$ cat src/rtl/pixel_writer.sv
// rtl/pixel_writer.sv - rasterizer pixel stream to framebuffer SRAM writer
//
// Filters off-screen and repeated pixels from a no-backpressure rasterizer,
// queues survivors in a small FIFO and writes each one through a
// request/acknowledge SRAM port.
//
// Ports:
//   clk, n_rst                 clock, synchronous active-low reset
//   src_x/src_y/src_r/g/b      per-cycle pixel from the rasterizer
//   src_busy, src_done         primitive busy level and done pulse
//   mem_addr, mem_wdata        framebuffer word address and {r,g,b}
//   mem_we, mem_ack            write request (held) and acceptance
//   frame_done                 one-cycle pulse when the primitive is committed
//   overflow                   sticky pixel-dropped flag
//   fifo_count                 registered FIFO occupancy
module pixel_writer #(
    parameter int WIDTH        = 640,
    parameter int HEIGHT       = 480,
    parameter int WIDTH_BITS   = 10,
    parameter int HEIGHT_BITS  = 9,
    parameter int CHANNEL_BITS = 8,
    parameter int ADDR_BITS    = 19,
    parameter int FIFO_DEPTH   = 8
) (
    input  logic                            clk,
    input  logic                            n_rst,
    input  logic [WIDTH_BITS-1:0]           src_x,
    input  logic [HEIGHT_BITS-1:0]          src_y,
    input  logic [CHANNEL_BITS-1:0]         src_r,
    input  logic [CHANNEL_BITS-1:0]         src_g,
    input  logic [CHANNEL_BITS-1:0]         src_b,
    input  logic                            src_busy,
    input  logic                            src_done,
    output logic [ADDR_BITS-1:0]            mem_addr,
    output logic [3*CHANNEL_BITS-1:0]       mem_wdata,
    output logic                            mem_we,
    input  logic                            mem_ack,
    output logic                            frame_done,
    output logic                            overflow,
    output logic [$clog2(FIFO_DEPTH):0]     fifo_count
);

    localparam int PTR_BITS   = $clog2(FIFO_DEPTH);
    localparam int CNT_BITS   = PTR_BITS + 1;
    localparam int DATA_BITS  = 3 * CHANNEL_BITS;
    localparam int ENTRY_BITS = ADDR_BITS + DATA_BITS;

    // Sentinel coordinates double as the exclusive on-screen limits.
    localparam logic [WIDTH_BITS-1:0]  X_SENT     = WIDTH_BITS'(WIDTH);
    localparam logic [HEIGHT_BITS-1:0] Y_SENT     = HEIGHT_BITS'(HEIGHT);
    localparam logic [CNT_BITS-1:0]    FULL_COUNT = CNT_BITS'(FIFO_DEPTH);
    localparam logic [ADDR_BITS-1:0]   ROW_PITCH  = ADDR_BITS'(WIDTH);

    typedef enum logic {
        S_IDLE  = 1'b0,
        S_WRITE = 1'b1
    } state_t;

    state_t                  state_q, state_d;
    logic [ENTRY_BITS-1:0]   fifo_mem_q [FIFO_DEPTH];
    logic [PTR_BITS-1:0]     wr_ptr_q, wr_ptr_d;
    logic [PTR_BITS-1:0]     rd_ptr_q, rd_ptr_d;
    logic [CNT_BITS-1:0]     count_q, count_d;
    logic [WIDTH_BITS-1:0]   last_x_q, last_x_d;
    logic [HEIGHT_BITS-1:0]  last_y_q, last_y_d;
    logic                    busy_q, busy_d;
    logic                    overflow_q, overflow_d;
    logic                    done_pending_q, done_pending_d;
    logic                    frame_done_q, frame_done_d;
    logic [ADDR_BITS-1:0]    mem_addr_q, mem_addr_d;
    logic [DATA_BITS-1:0]    mem_wdata_q, mem_wdata_d;
    logic                    mem_we_q, mem_we_d;

    logic                    pix_valid;
    logic                    pix_dup;
    logic                    pix_accept;
    logic                    busy_rise;
    logic                    fifo_empty;
    logic                    fifo_full;
    logic                    push;
    logic                    pop;
    logic                    drop;
    logic                    pending_now;
    logic [ADDR_BITS-1:0]    pix_addr;

    always_comb begin
        pix_valid  = (src_x < X_SENT) && (src_y < Y_SENT);
        busy_rise  = src_busy && !busy_q;
        // A busy rising edge resets the last-pixel register this very cycle,
        // so a pixel arriving alongside it is never treated as a repeat.
        pix_dup    = !busy_rise && (src_x == last_x_q) && (src_y == last_y_q);
        pix_accept = pix_valid && !pix_dup;
        fifo_empty = (count_q == '0);
        fifo_full  = (count_q == FULL_COUNT);
        pix_addr   = ADDR_BITS'(src_y) * ROW_PITCH + ADDR_BITS'(src_x);

        state_d     = state_q;
        pop         = 1'b0;
        mem_addr_d  = mem_addr_q;
        mem_wdata_d = mem_wdata_q;
        if (state_q == S_IDLE) begin
            if (!fifo_empty) begin
                pop     = 1'b1;
                state_d = S_WRITE;
            end
        end else begin
            if (mem_ack) begin
                if (!fifo_empty) begin
                    pop = 1'b1;
                end else begin
                    state_d = S_IDLE;
                end
            end
        end
        if (pop) begin
            {mem_addr_d, mem_wdata_d} = fifo_mem_q[rd_ptr_q];
        end
        mem_we_d = (state_d == S_WRITE);

        // A pop in the same cycle frees the slot, so a full FIFO still
        // takes the new pixel.
        push = pix_accept && (!fifo_full || pop);
        drop = pix_accept && fifo_full && !pop;

        wr_ptr_d = push ? wr_ptr_q + PTR_BITS'(1) : wr_ptr_q;
        rd_ptr_d = pop  ? rd_ptr_q + PTR_BITS'(1) : rd_ptr_q;
        case ({push, pop})
            2'b10:   count_d = count_q + CNT_BITS'(1);
            2'b01:   count_d = count_q - CNT_BITS'(1);
            default: count_d = count_q;
        endcase

        last_x_d = last_x_q;
        last_y_d = last_y_q;
        if (push) begin
            last_x_d = src_x;
            last_y_d = src_y;
        end else if (busy_rise) begin
            last_x_d = X_SENT;
            last_y_d = Y_SENT;
        end

        busy_d     = src_busy;
        overflow_d = (overflow_q && !busy_rise) || drop;

        // Completion is judged on next-cycle state: once the FIFO and the
        // write FSM will both be empty, the primitive is fully committed.
        // A done pulse landing while one is pending simply merges into it.
        pending_now    = done_pending_q || src_done;
        frame_done_d   = pending_now && (count_d == '0) && (state_d == S_IDLE);
        done_pending_d = pending_now && !frame_done_d;
    end

    always_ff @(posedge clk) begin
        if (!n_rst) begin
            state_q        <= S_IDLE;
            wr_ptr_q       <= '0;
            rd_ptr_q       <= '0;
            count_q        <= '0;
            last_x_q       <= X_SENT;
            last_y_q       <= Y_SENT;
            busy_q         <= 1'b0;
            overflow_q     <= 1'b0;
            done_pending_q <= 1'b0;
            frame_done_q   <= 1'b0;
            mem_addr_q     <= '0;
            mem_wdata_q    <= '0;
            mem_we_q       <= 1'b0;
        end else begin
            state_q        <= state_d;
            wr_ptr_q       <= wr_ptr_d;
            rd_ptr_q       <= rd_ptr_d;
            count_q        <= count_d;
            last_x_q       <= last_x_d;
            last_y_q       <= last_y_d;
            busy_q         <= busy_d;
            overflow_q     <= overflow_d;
            done_pending_q <= done_pending_d;
            frame_done_q   <= frame_done_d;
            mem_addr_q     <= mem_addr_d;
            mem_wdata_q    <= mem_wdata_d;
            mem_we_q       <= mem_we_d;
        end
    end

    // FIFO storage needs no reset: occupancy is tracked by the pointers.
    always_ff @(posedge clk) begin
        if (n_rst && push) begin
            fifo_mem_q[wr_ptr_q] <= {pix_addr, src_r, src_g, src_b};
        end
    end

    assign mem_addr   = mem_addr_q;
    assign mem_wdata  = mem_wdata_q;
    assign mem_we     = mem_we_q;
    assign frame_done = frame_done_q;
    assign overflow   = overflow_q;
    assign fifo_count = count_q;

endmodule

$ cat config.mk
export PLATFORM = ihp-sg13g2
export DESIGN_NAME = pixel_writer
export DESIGN_NICKNAME = d
export VERILOG_FILES = /design/src/rtl/pixel_writer.sv
export SDC_FILE = /design/constraint.sdc
export NUM_CORES = 1
export LEC_CHECK = 0
export ABC_AREA = 1
export BUFFER_PORTS_ARGS = -buffer_cell sg13g2_buf_2
export CORE_ASPECT_RATIO = 0.5
export CORE_UTILIZATION = 50
export DETAILED_ROUTE_END_ITERATION = 6
export PLACE_DENSITY = 0.81
export SETUP_SLACK_MARGIN = 0.2
export SLEW_MARGIN = 10
export SYNTH_ARGS = -nofsm -noshare
export SYNTH_HDL_FRONTEND = slang
export SYNTH_SLANG_ARGS = --single-unit
$ cat constraint.sdc
create_clock -name clk -period 2.1 [get_ports clk]
set_input_delay 0.42 -clock clk [delete_from_list [all_inputs] [get_ports clk]]
set_output_delay 0.42 -clock clk [all_outputs]
set_load 0.05 [all_outputs]
==> results of run 1 <==
## tightest hold or removal path, stage by stage, from the launching register on
cell      delay [ns]
dfrbpq_1        0.17
nand2_1         0.04
o21ai_1         0.04
## worst paths after layout
check	startpoint	to	slack, ns	cells past startpoint
setup reg to reg	busy_q	fifo_mem_q[7][0]	0.32	17
hold / removal	fifo_mem_q[0][11]	fifo_mem_q[0][11]	0.29	2
setup / recovery	src_busy	fifo_mem_q[7][0]	0.31	17
hold reg to reg	fifo_mem_q[0][11]	fifo_mem_q[0][11]	0.29	2
## metrics by stage
stage                     area (µm²)  utilization  power [mW]  hold slack (ns)  cells
after floorplan                39800            -        18.2            0.265   2589
after global placement         40800        0.563        19.9            0.275   2753
after detailed placement       40800        0.563        20.1            0.279   2753
after CTS                      43700        0.604        27.0            0.253   2819
after global routing           43800        0.604        28.1            0.251   2820
final                          43800        0.604        27.0            0.286   2820
## layout make-up
| type | count | area, µm² |
|---|---|---|
| Clock buffer | 66 | 2970 |
| Sequential cell | 421 | 20600 |
| Timing Repair Buffer | 351 | 3070 |
| Inverter | 95 | 559 |
| Multi-Input combinational cell | 1466 | 13500 |
| Tie cell | 421 | 3060 |
| Fill cell | 3618 | 28600 |
## per-layer routing
layer   routed length, µm  global-route usage
Metal2              37100               0.233
Metal5                  0                   0
Metal3              32500               0.161
Metal4               2390            0.000583
## state kept, by name (all words and copies together), names as in the netlist
register / count
busy_q: 1
done_pending_q: 1
fifo_count: 4
fifo_mem_q: 344
frame_done: 1
last_x_q: 10
last_y_q: 9
mem_addr: 19
mem_wdata: 24
mem_we: 1
overflow: 1
rd_ptr_q: 3
wr_ptr_q: 3
## synthesized netlist by cell type (11+ instances only)
cell        n
a22oi_1    49
a221oi_1   21
buf_4      37
o21ai_1   315
nand2_2    25
nor2_1     87
buf_1      94
buf_8      22
mux2_1     50
nor3_1     11
xnor2_1    24
nand2b_1  121
nand2_1   399
buf_2      31
inv_1      82
nand3_1   171
xor2_1     14
nor2b_2    13
a21oi_1   138
dfrbpq_1  421
## kinds of logic after synthesis
group	Yosys count	share of synthesized area
flip-flops	421	0.561
multiplexers	50	0.0247
buffers and inverters	281	0.0726
AO/OA/AOI/OAI	524	0.135
XOR/XNOR	38	0.0150
other	1	0.000197
AND/OR/NAND/NOR	854	0.192
## report_power, final
part	internal (mW)	switching (mW)	total [mW]
logic	2.07	3.82	5.89
clock network	4.53	2.39	6.92
registers	13.5	0.682	14.2
total	20.1	6.89	27.0
## timing repair
action | CTS | global route
setup buffers | 0 | 1
setup endpoints to repair | 0 | 26
hold buffers | 0 | 0
gates resized for setup | 0 | 5
==> results.ini, run 1 <==
[floorplanning]
die_y_um = 227
dieArea_um2 = 94900
die_x_um = 419
start_util = 0.508
num_rows = 50
ios = 98
taps = 0
core_area_um2 = 72400

[worst_setup_path]
worstSetupPathType = in2reg
slowest_delay_ns = 0.19
path_delay_family = simple AND/OR/NAND/NOR gates
cp_cell_sequence = buf_2 -> nand2_1 -> o21ai_1 -> nor3_1 -> nand3_1 -> nor2_1 -> nand2_1 -> nand2_2 -> nor2b_2 -> inv_4 -> nor2_2 -> inv_4 -> nor2_2 -> nand2_2 -> buf_4 -> buf_1 -> o21ai_1
crit_arrival_ns = 1.94
worstPathBufferInverterCount = 5
cp-start-kind = input port
cp_slowest_cell = nand2_2
crit_path_end_kind = flop
worstPathMaxFanout = 8
cp_data_required_time_ns = 2.25

[pwr]
ir_drop_mv = 13.4
p_leak_nw = 2070
power.density_nw_per_um2 = 618

[sta]
drv_slew = 0
relSlewSlack = 0.814
finalWorstSetupSlack_ns = 0.310
finalCritPeriodShare = 0.853
setup_violations = 0
hold_violations = 0
setup_tns_ns = 0
worst_pin_slew_ns = 0.467
rsz0062_at_grt = true
drv_fanout = 0
period_minus_slack_ns = 1.79
skew_ns = 0.00704
timing.fmax_mhz = 559

[drt]
drc = 0
avgViaCountPerCell = 5.84
finalWirelength_um = 72000
postRouteAntennaNets = 0
wl_per_cell_um = 25.5
vias = 16455
dr.pass1.iters = 5
drt-initial-drc-count = 917

[cts]
cts_tree = done
clkLatencyLatePin_ns = 0.29
cts.sinks = 421
root_buffer = buf_16
cts_buffers = 62
clock_path_buffers = 3
clk_pin_slew_worst_paths_ns = 0.03
htree_levels = 3

[yosys]
ys_ff_latch = 421
yosysTopAreaCellShare = 0.561
synth_cells = 2169
yosysWarnings = 1
synth_area_um2 = 36800
synthTopCellsByArea = dfrbpq_1, nand2_1, o21ai_1, nand3_1, a21oi_1
synth.distinct_cells = 33
syn_avg_cell_area_um2 = 17.0
synth_ff_type = dfrbpq_1
yosysTopAreaCell = dfrbpq_1
ys_seq_area_frac = 0.561

[placed_design]
dp_hpwl_um = 53200
dp_slack_ns = 0.0200
port_buffers = 97
gp_congestion = 0.476

[global_route]
antenna_found_initial = 0
grt-ovfl-total = 0
grt_max_degree = 9
grt_use_total = 0.0969
grt_pass1_vias = 16654
grt_pass1_wl_um = 113000

[hold_path]
hp-class = reg2reg

[final_layout]
nets = 2866
mostFrequentLayoutCells = dfrbpq_1, tiehi, nand2_1
layout-drive-gt1-share = 0.109
areaGrowthSynthToFinish_pct = 19.0
antenna_cells = 0

[job]
cap_violations = 0

[outcome]
status = finished, final reports clean

No activity file was read; power rests on OpenSTA's default activity.
==> inputs of run 2 (changes only) <==
BUFFER_PORTS_ARGS = -buffer_cell sg13g2_buf_1   (was -buffer_cell sg13g2_buf_2)
CORE_MARGIN = 20   (was default)
==> run 2 against run 1 <==
Effect of this change:
- worst setup slack got worse by 0.036 ns
- register-to-register slack improved by 0.03 ns
- cell count increased by 0.85%
- clock-buffer cell count unchanged
- first-iteration DRC count increased by 0.98%
- hold slack got worse by 0.00057 ns
- non-clock buffer count increased by 24
- die area increased by 3.4%
- maximum frequency decreased by 2.0%
==> results.ini, run 2 (synthesis results as in run 1) <==
[outcome]
status = finished, final reports clean

[worst_setup_path]
reg2reg_to = fifo_mem_q[1][5]
reg2reg_from = last_x_q[0]
slowest_delay_ns = 0.16  ; -0.03 ns
path_delay_family = buffers and inverters
worstSetupPathType = in2reg
cp_cell_sequence = buf_1 -> xnor2_1 -> nand2_1 -> nor2_1 -> nand3_1 -> nor2_1 -> nand2_1 -> nand2_2 -> nor2b_2 -> inv_4 -> nor2_2 -> buf_2 -> nand2_1 -> buf_8 -> buf_4 -> buf_1 -> nand2_1 -> o21ai_1
reg2regPathDepth = 15  ; -2
cp-start-kind = input port
cp_common_cell = nand2_1
cp_slowest_cell = buf_1
cp_data_required_time_ns = 2.26  ; about the same
ff2ff_setup_slack_ns = 0.35  ; +0.03 ns
critPathLaunch = src_y[2]
crit_arrival_ns = 1.98  ; +0.04 ns
worstPathMaxFanout = 8  ; unchanged
worstPathBufferInverterCount = 6  ; +1
crit_path_end_kind = flop

[final_layout]
fillers = 3580  ; -1.1%
nets = 2890  ; +0.84%
mostFrequentLayoutCells = dfrbpq_1, tiehi, nand2_1
seq_area_um2 = 20600  ; unchanged
multi_input_area_um2 = 13500  ; unchanged
largest_register_ff_count = 344  ; unchanged
regMostFlops = fifo_mem_q
layout-drive-gt1-share = 0.0731  ; -0.0357
antenna_cells = 0  ; unchanged
areaGrowthSynthToFinish_pct = 19.2
fin_cells = 2844  ; +0.85%

[cts]
cts_buffers = 62  ; unchanged
htree_levels = 3  ; unchanged
cts.sinks = 421  ; unchanged
holdBufCountCts = 0  ; unchanged
cts_tree = done
root_buffer = buf_16
clkLatencyLatePin_ns = 0.29  ; about the same
clock_path_buffers = 3  ; unchanged
clk_pin_slew_worst_paths_ns = 0.03  ; about the same

[sta]
skew_ns = 0.0114  ; +0.00437 ns
setup_violations = 0  ; unchanged
hold_ws_ns = 0.285  ; -0.000575 ns
timing.fmax_mhz = 548  ; -2.0%
relSlewSlack = 0.831  ; +0.0175
rsz0062_at_grt = false
period_minus_slack_ns = 1.83  ; +0.0358 ns
drv_fanout = 0  ; unchanged
drv_slew = 0  ; unchanged
finalCritPeriodShare = 0.870  ; +0.0171
worst_pin_slew_ns = 0.423  ; -0.0440 ns
hold_violations = 0  ; unchanged

[pwr]
p_leak_nw = 2070  ; -0.20%
clockPowerShare = 0.256  ; about the same
p_seq_frac = 0.527  ; about the same
power_switching_share = 0.257  ; +0.00243
switchingPower_mw = 6.96  ; +1.0%
ir_drop_mv = 30.1  ; +120%
p_int_mw = 20.1  ; -0.25%
finalPower_mw = 27.1  ; about the same
power.density_nw_per_um2 = 617  ; about the same
pwr-share-comb = 0.217  ; about the same

[global_route]
grt_pass1_vias = 16687  ; +0.20%
grt_use_total = 0.0958  ; -0.00109
grt_max_degree = 9  ; unchanged
grt-ovfl-total = 0  ; unchanged
grt_pass1_wl_um = 115000  ; +2.1%
antenna_found_initial = 0  ; unchanged

[placed_design]
placed_cells = 2772  ; +0.69%
gp_congestion = 0.482  ; +1.3%
dp_hpwl_um = 54900  ; +3.2%
port_buffers = 97  ; unchanged

[floorplanning]
dieArea_um2 = 98200  ; +3.4%
die_y_um = 232  ; +2.2%
ios = 98  ; unchanged
num_rows = 50  ; unchanged
core_area_um2 = 72400  ; unchanged
start_util = 0.508  ; unchanged
die_x_um = 424  ; +1.2%
taps = 0  ; unchanged

[drt]
dr.pass1.iters = 4  ; -1
avgViaCountPerCell = 5.85  ; +0.23%
dr_wl_metal3_um = 32400  ; -0.18%
finalWirelength_um = 73900  ; +2.7%
wl_per_cell_um = 26.0  ; +1.9%
metal4_length_um = 2880  ; +20%
wl_metal2_um = 38500  ; +3.8%
drc = 0  ; unchanged
drt-initial-drc-count = 926  ; +0.98%
postRouteAntennaNets = 0  ; unchanged
vias = 16634  ; +1.1%

[hold_path]
hp-class = in2reg
hold_start = src_busy
hold_depth = 3  ; +1
hold_end = busy_q

[job]
cap_violations = 0  ; unchanged

-- run 2: final cells by class --
class	count	area share
inverters	95	0.0128
tie cells	421	0.0697
multi-input cells	1466	0.307
flip-flops and latches	421	0.471
clock buffers	66	0.0678
repair buffers	375	0.0716
-- run 2: worst max-delay path by stage --
stage,to,cells after the start
after global routing,fifo_mem_q[3][41],15
after floorplan,fifo_mem_q[0][37],20
after global placement,fifo_mem_q[6][42],14
final,fifo_mem_q[3][7],18
after CTS,fifo_mem_q[4][42],14
after detailed placement,fifo_mem_q[4][42],14
-- run 2: power groups by stage --
stage | Combinational, mW | Sequential [mW] | Clock (mW)
5_1_grt | 6.51 | 14.4 | 7.20
2_1_floorplan | 3.44 | 14.8 | 0
3_3_place_gp | 5.60 | 14.3 | 0
4_1_cts | 5.84 | 14.3 | 6.93
3_5_place_dp | 5.76 | 14.3 | 0
6_report | 5.87 | 14.3 | 6.93
-- run 2: worst reg2reg max path: cells and delay by family, from the launching register on --
kind | cells | stage delay [ns]
DFF | 1 | 0.19
AOI/OAI and AO/OA | 1 | 0.13
and+or+nand+nor | 9 | 0.71
xor gates and xnor gates | 1 | 0.17
buffers and inverters | 4 | 0.41
-- run 2: repair_timing --
item / in CTS / in global routing
resized for setup: 0 / 7
setup endpoints to repair: 0 / 35
hold endpoints to repair: 0 / 0
setup buffers: 0 / 6
-- run 2: stage by stage --
step | util | worst slack [ns] | area (µm²) | setup TNS [ns]
CTS | 0.604 | 0.259 | 43700 | 0
floorplan | - | 0.299 | 39800 | 0
finish | 0.605 | 0.274 | 43800 | 0
global route | 0.605 | 0.172 | 43800 | 0
global placement | 0.563 | -0.00580 | 40800 | -0.0390
detailed placement | 0.563 | -0.0414 | 40800 | -0.274
-- run 2: per-layer routing --
metal   global-route usage  vias to the layer above  part of all wire
Metal1                   -                     8511                 -
Metal2               0.233                     7632              0.52
Metal3               0.156                      480              0.44
Metal4             0.00157                       11             0.039
Metal5            0.000277                        -            0.0018
==> inputs of run 3 (changes only) <==
CORE_UTILIZATION = 25   (was 50)
CTS_CLUSTER_DIAMETER = 60   (was default)
PLACE_DENSITY = 0.51   (was 0.81)
RECOVER_POWER = 50   (was default)
==> run 3 against run 2 <==
Effect of this change:
- the run now ends with max-fanout violations unresolved
- first-iteration DRC count shrank 36%
- register-to-register slack got worse by 0.08 ns
- combinational power up 1%
- flip-flop and latch count unchanged
- sequential share of layout area down 1.1 points
- global-route usage decreased by 4.2 points
- critical endpoint is now fifo_mem_q[7][39]
==> results.ini, run 3 (synthesis results as in run 1) <==
[outcome]
status = complete, but fails checks
violations = max-fanout violations

[cts]
root_buffer = buf_16
clk_pin_slew_worst_paths_ns = 0.03  ; about the same
clock_path_buffers = 3  ; unchanged
htree_levels = 4  ; +1
holdBufCountCts = 0  ; unchanged
cts_buffers = 75  ; +21%
cts_tree = done
clkLatencyLatePin_ns = 0.32  ; +0.03 ns
cts.sinks = 421  ; unchanged

[placed_design]
gp_congestion = 0.452  ; -6.2%
port_buffers = 97  ; unchanged
dp_hpwl_um = 57400  ; +4.7%
place_area_um2 = 41100  ; +0.69%

[drt]
dr.pass1.iters = 4  ; unchanged
wl_per_cell_um = 26.5  ; +2.1%
drt-initial-drc-count = 594  ; -36%
avgViaCountPerCell = 5.53  ; -5.5%
drc = 0  ; unchanged
vias = 15959  ; -4.1%
postRouteAntennaNets = 0  ; unchanged
finalWirelength_um = 76600  ; +3.6%

[sta]
setup_violations = 0  ; unchanged
rsz0062_at_grt = false
setup_tns_ns = 0  ; unchanged
worst_pin_slew_ns = 0.397  ; -0.0257 ns
period_minus_slack_ns = 1.87  ; +0.0414 ns
drv_fanout = 1  ; +1
timing.fmax_mhz = 535  ; -2.2%
hold_violations = 0  ; unchanged
skew_ns = 0.00691  ; -0.00449 ns
finalCritPeriodShare = 0.889  ; +0.0197
drv_slew = 0  ; unchanged
relSlewSlack = 0.842  ; +0.0102

[final_layout]
regMostFlops = fifo_mem_q
mostFrequentLayoutCells = dfrbpq_1, tiehi, nand2_1
nets = 2915  ; +0.87%
layout-drive-gt1-share = 0.0849  ; +0.0118
final_design_area_no_fill_um2 = 44900  ; +2.5%
largest_register_ff_count = 344  ; unchanged
fin_util = 0.309  ; -0.297
areaGrowthSynthToFinish_pct = 22.1

[global_route]
grt_max_degree = 17  ; +8
grt_pass1_wl_um = 118000  ; +2.2%
grt-ovfl-total = 0  ; unchanged
grt_use_total = 0.0542  ; -0.0416
grt_pass1_vias = 16811  ; +0.74%
antenna_found_initial = 1  ; +1

[worst_setup_path]
critPathLaunch = src_x[5]
crit_path_end_kind = flop
cp_slowest_cell = nor2b_1
worstPathMaxFanout = 8  ; unchanged
cp-start-kind = input port
crit_arrival_ns = 2.05  ; +0.07 ns
worstSetupPathType = in2reg
reg2reg_from = last_x_q[0]
cp_cell_sequence = buf_1 -> inv_4 -> o21ai_1 -> nor3_1 -> nand3_1 -> nor2_1 -> nand2_1 -> nand2_1 -> nor2b_1 -> inv_4 -> nor2_2 -> inv_4 -> nor2_2 -> nand2_1 -> buf_4 -> buf_2 -> buf_1 -> o21ai_1
cp_data_required_time_ns = 2.28  ; +0.02 ns
slowest_delay_ns = 0.19  ; +0.03 ns
path_delay_family = simple AND/OR/NAND/NOR gates
worstPathBufferInverterCount = 7  ; +1

[hold_path]
hold_start = src_busy
hp-class = in2reg

[pwr]
ir_drop_mv = 19.7  ; -34%
finalPower_mw = 28.6  ; +5.8%
p_leak_nw = 6520  ; +220%
power.density_nw_per_um2 = 638  ; +3.3%

[floorplanning]
dieArea_um2 = 181000  ; +85%
ios = 98  ; unchanged
die_x_um = 582  ; +38%
start_util = 0.253  ; -0.255
die_y_um = 311  ; +34%
taps = 0  ; unchanged
num_rows = 71  ; +42%
core_area_um2 = 145000  ; +100%

[job]
cap_violations = 0  ; unchanged

-- run 3: repair_timing --
| item | CTS | global route |
|---|---|---|
| resized for setup | 0 | 9 |
| setup buffers | 0 | 1 |
| setup endpoints to repair | 0 | 27 |
-- run 3: routing by layer --
metal	routed length, µm	track usage
Metal2	41000	0.127
Metal4	918	0.0000226
Metal3	34700	0.0928
Metal5	27	0
-- run 3: metrics by stage --
stage,setup WS [ns],hold WS (ns),instances
after floorplan,0.299,0.265,2589
after global placement,0.0136,0.275,2789
after detailed placement,-0.00557,0.279,2789
after CTS,0.295,0.217,2885
after global routing,0.103,0.234,2887
final,0.232,0.269,2887
-- run 3: cell type report --
type                            instances  area [µm²]
Sequential cell                       421       20600
Clock inverter                         11        79.8
Antenna cell                            1        5.44
Inverter                               95         555
Multi-Input combinational cell       1466       13500
Clock buffer                           85        3810
Fill cell                            9578      101000
Timing Repair Buffer                  387        3310
Tie cell                              421        3060
-- run 3: where the power goes --
group | switching, mW | internal (mW)
clock | 2.70 | 5.83
combinational | 3.90 | 2.02
sequential | 0.632 | 13.5
-- run 3: tightest hold or removal path, stage by stage --
cell and delay [ns]:
buf_1 0.07, nand2_1 0.04, inv_1 0.03
-- run 3: final timing paths --
check,slack [ns],cells after the start,endpoint
worst max register to register,0.27,16,fifo_mem_q[7][39]
worst min-delay path,0.27,3,busy_q
worst min register to register,0.28,2,fifo_mem_q[1][27]
worst max-delay path,0.23,18,fifo_mem_q[7][39]
